**src/rtl/uart_rx_core.sv**
```systemverilog
// UART receiver core: 16x oversampled line, majority-of-three bit decision, 5-8 data bits,
// optional parity, one or two stop bits; each completed frame is strobed out with RxDone.
module uart_rx_core #(
  parameter int OVS = 16
) (
  input  logic        PCLK,
  input  logic        PRESETn,
  input  logic        RxEn,
  input  logic        RxD,
  input  logic [11:0] UBRR,
  input  logic [1:0]  DLS,
  input  logic        STOP,
  input  logic        PEN,
  input  logic        EPS,
  output logic [7:0]  RxData,
  output logic        RxDone,
  output logic        RxStopBit,
  output logic        RxParityErr,
  output logic        RxBusy
);
  typedef enum logic [2:0] {IDLE, START, DATA, PARITY, STOP1, STOP2} state_t;

  localparam logic [3:0] PH_LAST = 4'(OVS - 1);
  localparam logic [3:0] PH_MID  = 4'(OVS / 2 + 1);
  localparam logic [3:0] PH_S1   = PH_MID - 4'd2;
  localparam logic [3:0] PH_S2   = PH_MID - 4'd1;

  state_t      state_q;
  logic        sync1_q, rxs_q, rxs_prev_q;
  logic [11:0] baud_q, baud_d;
  logic [3:0]  phase_q;
  logic [2:0]  bit_idx_q;
  logic [7:0]  shift_q;
  logic        samp1_q, samp2_q, par_bit_q, stop1_q;
  logic [1:0]  dls_q;
  logic        stop_q, pen_q, eps_q;
  logic [7:0]  rx_data_q;
  logic        rx_done_q, rx_stop_q, rx_perr_q, rx_busy_q;

  logic       tick, mid, wrap, bit_val, last_stop, stop_val, par_x;
  logic [2:0] last_idx;

  always_comb begin
    tick      = RxEn && (baud_q >= UBRR);
    baud_d    = tick ? 12'd0 : baud_q + 12'd1;
    mid       = tick && (phase_q == PH_MID);
    wrap      = tick && (phase_q == PH_LAST);
    bit_val   = (samp1_q & samp2_q) | (samp1_q & rxs_q) | (samp2_q & rxs_q);
    last_idx  = 3'd4 + {1'b0, dls_q};
    last_stop = mid && (((state_q == STOP1) && !stop_q) || (state_q == STOP2));
    stop_val  = (state_q == STOP2) ? (stop1_q & bit_val) : bit_val;
    par_x     = (^shift_q) ^ par_bit_q;
  end

  always_ff @(posedge PCLK or negedge PRESETn) begin
    if (!PRESETn) begin
      sync1_q    <= 1'b1;
      rxs_q      <= 1'b1;
      rxs_prev_q <= 1'b1;
      state_q    <= IDLE;
      baud_q     <= '0;
      phase_q    <= '0;
      bit_idx_q  <= '0;
      shift_q    <= '0;
      samp1_q    <= 1'b0;
      samp2_q    <= 1'b0;
      par_bit_q  <= 1'b0;
      stop1_q    <= 1'b0;
      dls_q      <= '0;
      stop_q     <= 1'b0;
      pen_q      <= 1'b0;
      eps_q      <= 1'b0;
      rx_data_q  <= '0;
      rx_done_q  <= 1'b0;
      rx_stop_q  <= 1'b1;
      rx_perr_q  <= 1'b0;
      rx_busy_q  <= 1'b0;
    end else begin
      sync1_q    <= RxD;
      rxs_q      <= sync1_q;
      rxs_prev_q <= rxs_q;
      rx_done_q  <= 1'b0;
      if (!RxEn) begin
        state_q   <= IDLE;
        rx_busy_q <= 1'b0;
        baud_q    <= '0;
        phase_q   <= '0;
      end else begin
        baud_q <= baud_d;
        if (state_q != IDLE && tick) begin
          phase_q <= phase_q + 4'd1;
          if (phase_q == PH_S1) samp1_q <= rxs_q;
          if (phase_q == PH_S2) samp2_q <= rxs_q;
        end
        case (state_q)
          IDLE: if (rxs_prev_q && !rxs_q) begin
            // Configuration is frozen here so mid-frame register writes cannot corrupt it.
            dls_q     <= DLS;
            stop_q    <= STOP;
            pen_q     <= PEN;
            eps_q     <= EPS;
            baud_q    <= '0;
            phase_q   <= '0;
            bit_idx_q <= '0;
            shift_q   <= '0;
            par_bit_q <= 1'b0;
            stop1_q   <= 1'b0;
            state_q   <= START;
            rx_busy_q <= 1'b1;
          end
          START: begin
            if (mid && bit_val) begin
              state_q   <= IDLE;
              rx_busy_q <= 1'b0;
            end else if (wrap) begin
              state_q <= DATA;
            end
          end
          DATA: begin
            if (mid) shift_q[bit_idx_q] <= bit_val;
            if (wrap) begin
              if (bit_idx_q == last_idx) state_q <= pen_q ? PARITY : STOP1;
              else bit_idx_q <= bit_idx_q + 3'd1;
            end
          end
          PARITY: begin
            if (mid) par_bit_q <= bit_val;
            if (wrap) state_q <= STOP1;
          end
          STOP1: begin
            if (mid && stop_q) stop1_q <= bit_val;
            if (wrap) state_q <= STOP2;
          end
          STOP2: ;
          default: state_q <= IDLE;
        endcase
        // Finish mid-way through the last stop bit so a back-to-back start edge is not missed.
        if (last_stop) begin
          rx_data_q <= shift_q;
          rx_stop_q <= stop_val;
          rx_perr_q <= pen_q & (eps_q ? par_x : ~par_x);
          rx_done_q <= 1'b1;
          state_q   <= IDLE;
          rx_busy_q <= 1'b0;
        end
      end
    end
  end

  assign RxData      = rx_data_q;
  assign RxDone      = rx_done_q;
  assign RxStopBit   = rx_stop_q;
  assign RxParityErr = rx_perr_q;
  assign RxBusy      = rx_busy_q;
endmodule

```
**config.mk**
```make
export PLATFORM = ihp-sg13g2
export DESIGN_NAME = uart_rx_core
export DESIGN_NICKNAME = d
export VERILOG_FILES = /design/src/rtl/uart_rx_core.sv
export SDC_FILE = /design/constraint.sdc
export NUM_CORES = 1
export LEC_CHECK = 0
export BUFFER_PORTS_ARGS = -buffer_cell sg13g2_buf_2
export CORE_ASPECT_RATIO = 0.75
export CORE_UTILIZATION = 63
export DETAILED_ROUTE_END_ITERATION = 16
export PLACE_DENSITY = 0.86
export SYNTH_ARGS = -nofsm -noshare
export SYNTH_HDL_FRONTEND = slang
export SYNTH_SLANG_ARGS = --single-unit
```
**constraint.sdc**
```tcl
create_clock -name PCLK -period 2.5 [get_ports PCLK]
set_clock_uncertainty 0.1 [all_clocks]
set_input_delay 0.25 -clock PCLK [delete_from_list [all_inputs] [get_ports PCLK]]
set_output_delay 0.25 -clock PCLK [all_outputs]
set_load 0.005 [all_outputs]
```
Yosys cells after proc, flatten, opt, wreduce, memory -nomap -nowiden:

Index checks and enable logic that the tools add are counted.

* register bits: 54
* bits of input ports: 21
* word-level logic and storage cells: 134
* output and inout bits: 12

* order comparisons: 3
* reduce and logical (&&, ||, !) cells: 29
* bitwise gates (word level): 9
* add/sub/neg operators: 4
* equality and inequality tests: 25
* muxes and demuxes: 43

Operator list (count)
* two-way mux 12 bit: 4
* two-way mux 3 bit: 13
* != test 4 bit (second input constant): 6
* case mux 3 bit (6 select lines): 1
* two-way mux 4 bit: 4
* two-way mux 8 bit: 2
* case mux 8 bit (2 select lines): 1
* adder 12 x 1 -> 12 bit (second input constant): 1
* == test 4 bit (second input constant): 3
* greater-or-equal comparator 12 bit: 1
* two-way mux 1 bit: 12
* AND reduction 3 bit: 4
* AND reduction 4 bit: 3
* logical AND 1 bit: 10
* != test 2 bit (second input constant): 5
* bitwise mux 8 bit: 1
* XOR reduction 8 bit: 1
* AND reduction 7 bit: 1
* == test 3 x 2 -> 1 bit (second input constant): 2
* == test 3 bit (second input constant): 2
* case mux 1 bit (2 select lines): 3
* case mux 3 bit (2 select lines): 1
* nonzero test 2 bit: 3
* AND 1 bit: 5
* 22 further kinds: 24

Logic depth before layout (Yosys ltp):

Gate-level depths: netlist (run 1).

* depth after elaboration: 8
* mapped depth: 10
* mapped depth without buffers: 9

Least setup slack after synthesis (run 1):

OpenSTA, ideal clock, no wires.

* kind: in2reg
* start point: input port UBRR[0]
* end point: register shift_q[1]
* library setup time: 0.131 ns
* data arrival time: 1.388 ns
* buffers on the path: 0
* cell stages on the path: 9
* setup slack: 0.881 ns
* required time: 2.269 ns
* path through: nor2b_1 > a221oi_1 > a221oi_1 > or4_1 > a21oi_2 > nand3_1 > a21oi_1 > nand3_1 > o21ai_1

* word-level cells in the longest chain between the ends: 5

RTL lines
* from (decl): RTL line 10 `input logic [11:0] UBRR,`
* greater-or-equal comparator 12 bit: RTL line 44 `tick = RxEn && (baud_q >= UBRR);`
* logical AND 1 bit: RTL line 44
* logical AND 1 bit: RTL line 46 `mid = tick && (phase_q == PH_MID);`
* != test 2 bit (no source line)
* AND reduction 4 bit (no source line)
* to (signal, indexed assignment): RTL line 120 `if (mid) shift_q[bit_idx_q] <= bit_val;`
* to (decl): RTL line 33 `logic [7:0] shift_q;`

No other way between the ends.
A chain may end at the register's enable or synchronous reset.

Worst setup path in the final report (run 1):

* start point: register baud_q[0]
* end point: register rx_data_q[7], in the netlist RxData[7]

* word-level cells in the longest chain between the ends: 5

RTL lines
* from (decl): RTL line 30 `logic [11:0] baud_q, baud_d;`
* from (signal assigned): RTL line 89 `baud_q <= baud_d;`
* greater-or-equal comparator 12 bit: RTL line 44
* logical AND 1 bit: RTL line 44
* logical AND 1 bit: RTL line 46
* logical AND 1 bit: RTL line 50 `last_stop = mid && (((state_q == STOP1) && !stop_q) || (state_q == STOP2));`
* AND reduction 2 bit (no source line)
* to (signal assigned): RTL line 139 `rx_data_q <= shift_q;`
* to (decl): RTL line 37 `logic [7:0] rx_data_q;`

No other way between the ends.

==> results.md, run 1 <==
- Number of synthesis warnings: 1
- Setup TNS: 0 ps
- Share of layout cells above drive strength 1: between 10 and 15%
- Crit-path max cell delay: 380 ps
- Outcome: finished clean
- Net load switching power: about 0.24 mW
- Skew-Pair Late Insertion Delay: 240 ps
- Comb power frac: 5.1%
- Post-Route Utilization: 73.21%
- Initial antenna violation count: 0
- CTS tree: built
- Final wirelength: roughly 8700 um
- Grt ovf: 0
- Syn_nets: 354
- Total power: 1.596 mW
- Fin. Hold Viols: 0
- Fmax: 487.8 MHz
- Setup-failing EPs final: 0
- Data required, critical path: 2510 ps
- CP dominant cell by count: a221oi_1
- Register share of total power: 75.1%
- Sw Ratio: 14.78%
- Main combinational cell family by area after synthesis: simple AND/OR/NAND/NOR gates
- Metal4 Wirelength: 207 um
- Simple-gate portion of the synthesized area: 22.23%
- Flops & latches, synth: 54
- Startpoint types: register
- Pwr dens: 271.7 nW/um^2
- Fillcell total: 363
- Metal2 Routed Length: about 4500 um
- WP data arrival: 2060 ps
- Min-Delay Path Depth: 2
- Syn Area/Cell: 16.11 um^2
- XOR/XNOR Fraction of Synth Area: 8.119%
- Seq/Total Area, Yosys: approximately 49%
- All-Layer GR Usage: 7.862%
- Core Region: 8020 um^2
- Post_cts resized: 0
- Maxcap violations: 0
- Max IR drop VDD: 2324 uV
- Clock network fraction of design power: 19.8%
- Hpwl dp: 6915 um
- Nets: approximately 410
- Antenna Cells: 0
- Cts bufs inserted: 9
- Sink Count: 54
- Leakage: 165.6 nW
- First-pass GRT wire length: 14440 um
- Minimum clock period after layout: 2050 ps
- Post-route DRC: 0
- GPL Wtd Cong: 0.4757
- Slew at the pin with the worst max-slew slack: 387.6 ps
- Vias in the first global route: 2446
- HP Class: input pin to register
- DR pass1 iterations: 4
- Site Rows: 20
- Slew Limit Headroom: around 85%
- Critical path type: register to register
- Max-fanout violation count: 0
- DR vias/cell: approximately 6.0
- Largest net degree at the start of global routing: 9
- Root buffer cell: buf_4
- Vias after detailed routing: 2334
- CP Cell Sequence: nor2b_1 > a221oi_1 > a221oi_1 > or4_1 > a21oi_2 > nand4_1 > buf_1 > mux2_1
- Setup crit end kind: register
- # Taps: 0
- Distinct cells, synth: 27
- Worst Reg2Reg Path Length in Cells: 8
- Storage element area: roughly 2600 um^2
- Die height: 114.9 um
- Final period utilization: 82.01%
- Die area: 16260 um^2
- Initial core utilization: 66.88%
- Crit-path slowest cell: nand4_1
- Port bufs: 32
- Unrepaired setup endpoints after global routing: false
- Reg clk slew, reported paths: 50 ps
- Syn Inst Count: 333
- IO Count: 33
- Complex-gate fraction of the synthesized area: 11.77%
- Int Power: 1.359 mW
- H-tree Lvls: 3
- Synth Cell Area: about 5400 um^2
- Initial drt markers: 192
- Avg WL per Cell: 22.55 um
- Synth-to-Final Area Change: 9.472%
- Die Wd: 141.5 um
- Area occupied by multi-input gates: 2531 um^2
- Mux contribution to synthesized area: roughly 5%
- Max-slew violations: 0
- CTS Buffer Depth: 2
- Routed wl Metal3: ~4000 um
- Antenna viol nets, final: 0
- Worst-path maximum fanout: 8
==> cell type report <==
class	instances	share of cell area (%)
flip-flops and latches	54	45.06
clock buffers	9	2.225
repair buffers	51	7.447
multi-input cells	249	43.11
clock inverters	2	0.1854
inverters	21	1.978
==> worst max-delay path, delay by kind of cell (launching register included) <==
kind	cells	cell delay (ps)
buf+inv	1	260
simple gates	3	680
mux	1	180
flops	1	240
compound gates	3	470
==> per-stage QoR <==
stage	hold WS, ps	worst slack (ps)	cells	area [um^2]
floorplan	83.58	880.5	333	5363
global placement	85.38	558.1	374	5714
detailed placement	94.37	403.4	374	5714
CTS	4.412	470.3	385	5855
global route	72.31	317.9	386	5871
finish	100.8	449.9	386	5871
==> logic make-up after synthesis <==
logic type | count (synthesis)
simple gates | 139
compound gates | 65
flops | 54
xor+xnor | 30
buf+inv | 30
mux | 15
==> routing by layer <==
| metal | GRT usage [%] | vias up | share of wire, % |
|---|---|---|---|
| Metal5 | 0 | - | 0 |
| Metal2 | 19.30 | 1021 | 51 |
| Metal4 | 0.1191 | 0 | 2.4 |
| Metal1 | - | 1268 | - |
| Metal3 | 12.89 | 45 | 46 |
==> placed cells by master, fill, tap and decap left out, types with 9 or more instances in the layout <==
cell	netlist	routed
nor3_1	10	10
xnor2_1	20	20
dfrbpq_1	54	54
o21ai_1	40	40
buf_2	3	32
a21oi_1	16	16
nor2_1	34	34
xor2_1	10	10
mux2_1	15	15
and2_1	12	12
buf_4	0	9
nor2b_1	15	15
buf_1	6	18
nand3_1	13	13
inv_1	20	22
nand2_1	26	26
nand2b_1	12	12
==> cells in the mapped netlist, drive strengths merged <==
library cell | instances | area (um^2)
dfrbpq | 54 | 2645
o21ai | 40 | 362.9
nor2 | 34 | 246.8
nand2 | 26 | 188.7
inv | 21 | 116.1
xnor2 | 20 | 290.3
a21oi | 18 | 174.2
mux2 | 15 | 272.2
nor2b | 15 | 136.1
nand3 | 13 | 117.9
and2 | 12 | 108.9
nand2b | 12 | 108.9
nor3 | 10 | 90.72
xor2 | 10 | 145.2
buf | 9 | 70.76
nand4 | 5 | 54.43
or2 | 5 | 45.36
a221oi | 4 | 58.06
a21o | 2 | 25.40
and3 | 2 | 25.40
and4 | 2 | 29.03
nand3b | 2 | 25.40
a22oi | 1 | 10.85
or4 | 1 | 14.52
==> repair_timing <==
| action | 4_1_cts | 5_1_grt |
|---|---|---|
| endpoints found under the hold margin | 0 | 1 |
| setup buffers | 0 | 0 |
| hold buffers | 0 | 1 |
==> worst paths after layout <==
check,startpoint,end,slack [ps]
max,baud_q[0],RxData[7],450
min,DLS[0],dls_q[0],100
max reg2reg,baud_q[0],RxData[7],450
min reg2reg,sync1_q,rxs_q,110
max in group asynchronous,PRESETn,RxData[0],1490
min in group asynchronous,PRESETn,stop_q,140
==> registers in the layout (all words and copies together) (netlist names), 2 cells and up <==
signal and count:
RxData 8, baud_q 12, bit_idx_q 3, dls_q 2
phase_q 4, shift_q 8, state_q 3
==> power by group through the flow <==
stage	clock (mW)	sequential [mW]	combinational, mW
floorplan	0	1.21	0.0459
finish	0.316	1.20	0.0814
global route	0.352	1.20	0.0907
CTS	0.321	1.20	0.0804
detailed placement	0	1.22	0.0802
global placement	0	1.21	0.0763
Note: power is estimated with default switching activity, not from simulation.
==> run 2: changes to the inputs <==
- CORE_UTILIZATION: 63 -> 53
- PLACE_DENSITY: 0.86 -> 0.77
- clock period: 2.5 -> 1.8 ns (I/O delays scaled with it)
==> results.md, run 2 (synthesis results as in run 1) <==
- Outcome: finished clean
- Grt ovf: 0 (unchanged)
- Worst-path maximum fanout: 8 (unchanged)
- Busiest layer in global routing: Metal2
- Die height: 122.1 um (+6.3%)
- Commonest non-fill, non-tap cell in the layout: dfrbpq_1
- Core Region: 9620 um^2 (+20%)
- Synth-to-Final Area Change: 11.20%
- GR Layer Usage Metal2: 15.91% (-3.4 points)
- Crit-path slowest cell: or4_1
- Pwr dens: 370.9 nW/um^2 (+36%)
- Max-fanout violation count: 0 (unchanged)
- Register share of total power: 75.4% (+0.3 points)
- Largest net degree at the start of global routing: 9 (unchanged)
- Initial antenna violation count: 0 (unchanged)
- DR pass1 iterations: 4 (unchanged)
- First-pass GRT wire length: 14520 um (+0.55%)
- Maxcap violations: 0 (unchanged)
- Antenna Cells: 0 (unchanged)
- Leakage: 252.5 nW (+53%)
- Fillcell total: 521 (+44%)
- Worst R2R End: shift_q[4]
- Metal4 GRT Util: 0% (-0.12 points)
- Area occupied by multi-input gates: 2538 um^2 (+0.29%)
- Startpoint types: register
- Final period utilization: 94.36% (+12 points)
- Nets: 415 (+2.0%)
- IO Count: 33 (unchanged)
- Setup-failing EPs final: 0 (unchanged)
- DR vias/cell: 5.952 (-1.6%)
- # Taps: 0 (unchanged)
- Comb power frac: 5.2% (about the same)
- Worst R2R Setup Slack: 100 ps (-350 ps)
- Min-Delay Path Depth: 2 (unchanged)
- Vias after detailed routing: 2345 (+0.47%)
- Clock network fraction of design power: 19.5% (-0.3 points)
- Net load switching power: 0.3201 mW (+36%)
- WP data arrival: 1710 ps (-350 ps)
- Hpwl dp: 6954 um (+0.56%)
- Skew-Pair Late Insertion Delay: 230 ps (about the same)
- Metal3 usage in global routing: 11.83% (-1.1 points)
- Vias in the first global route: 2562 (+4.7%)
- Fin. Hold Viols: 0 (unchanged)
- Site Rows: 22 (+10%)
- Int Power: 1.892 mW (+39%)
- Post-route DRC: 0 (unchanged)
- HP Class: input pin to register
- Share of layout cells above drive strength 1: 14.47% (+3.1 points)
- Data required, critical path: 1810 ps (-700 ps)
- Root buffer cell: buf_4
- Max IR drop VDD: 5696 uV (+150%)
- Setup TNS: 0 ps (unchanged)
- Minimum clock period after layout: 1698 ps (-351.7 ps)
- Setup crit end kind: register
- Sink Count: 54 (unchanged)
- Initial drt markers: 127 (-34%)
- Initial core utilization: 55.75% (-11 points)
- Port bufs: 32 (unchanged)
- Antenna viol nets, final: 0 (unchanged)
- Commonest non-fill, non-tap cells in the layout: 49 x dfrbpq_1, 40 x o21ai_1, 38 x buf_2, 34 x nor2_1, 26 x nand2_1
- Slew at the pin with the worst max-slew slack: 234.5 ps (-153.1 ps)
- Crit-path leading delay family: simple AND/OR/NAND/NOR gates
- RR Startpoint: baud_q[8]
- Avg WL per Cell: 22.47 um (-0.34%)
- Max-slew violations: 0 (unchanged)
- Die area: 18460 um^2 (+14%)
- Die Wd: 151.2 um (+6.8%)
- GPL Wtd Cong: 0.4697 (-1.3%)
- CTS Buffer Depth: 2 (unchanged)
- Worst Hold Launch: STOP
- Sw Ratio: 14.47% (-0.31 points)
- Crit path buf inv count: 1 (unchanged)
- Storage element area: 2654 um^2 (+0.34%)
- Stages on worst setup path: 9 (+1)
- Reg with most FFs: baud_q
- Reg clk slew, reported paths: 50 ps (about the same)
- Hold Path End: stop_q
- Final wirelength: 8855 um (+1.7%)
- Fmax: 588.8 MHz (+21%)
- Slew Limit Headroom: 90.65% (+6.1 points)
- CTS tree: built
- Worst Reg2Reg Path Length in Cells: 9 (+1)
- CP Cell Sequence: xnor2_1 > nand3_1 > or4_1 > a21oi_2 > nand3_1 > a21o_1 > buf_2 > o21ai_1 > o21ai_1
- Max FFs per register: 12 (unchanged)
- Total power: 2.212 mW (+39%)
- Critical path type: register to register
- Cts bufs inserted: 9 (unchanged)
- H-tree Lvls: 3 (unchanged)
- All-Layer GR Usage: 6.822% (-1.0 points)
- Crit-path max cell delay: 270 ps (-110 ps)
==> run 2: cell types whose count changed in the layout (fill, tap and decap cells not counted), sizes merged <==
cell / previous run / this run
buf: 59 / 67
==> run 2: per-stage QoR <==
stage	hold WS [ps]	area [um^2]	instances	util (%)	setup slack (ps)
after floorplan	83.58	5363	333	-	239.8
after global placement	84.94	5772	381	60.00	106.6
after detailed placement	93.82	5772	381	60.00	28.34
after CTS	32.12	5929	393	61.64	22.35
after global routing	16.16	5964	394	62.00	-8.350
final	42.64	5964	394	62.00	101.6
==> run 2: worst max-delay path by stage <==
stage,from,endpoint,slack (ps)
6_report,baud_q[8],shift_q[4],100
4_1_cts,baud_q[8],phase_q[2],20
2_1_floorplan,baud_q[8],shift_q[1],240
3_3_place_gp,UBRR[0],state_q[1],110
3_5_place_dp,UBRR[2],phase_q[2],30
5_1_grt,baud_q[0],shift_q[4],-8
==> run 2: layer usage <==
metal | up-vias | routed length [um]
Metal4 | 0 | 183
Metal3 | 36 | 4157
Metal2 | 1024 | 4515
Metal1 | 1285 | -
Metal5 | - | 0
==> run 2: cell type report <==
| class | count | area share [%] |
|---|---|---|
| inverters | 21 | 1.947 |
| flip-flops and latches | 54 | 44.51 |
| repair buffers | 59 | 8.610 |
| clock inverters | 2 | 0.1825 |
| multi-input cells | 249 | 42.56 |
| clock buffers | 9 | 2.190 |
==> run 2: power groups by stage <==
| stage | clock [mW] | sequential, mW | combinational [mW] |
|---|---|---|---|
| after floorplan | 0 | 1.68 | 0.0637 |
| after global placement | 0 | 1.69 | 0.110 |
| after detailed placement | 0 | 1.69 | 0.113 |
| after CTS | 0.445 | 1.67 | 0.115 |
| after global routing | 0.494 | 1.67 | 0.127 |
| final | 0.430 | 1.67 | 0.114 |
==> run 2: what timing repair did <==
action                                  in CTS  in global routing
endpoints found under the setup margin       0                 24
hold buffers                                 1                  0
resized for setup                            0                  8
endpoints found under the hold margin        1                  0
setup buffers                                0                  1
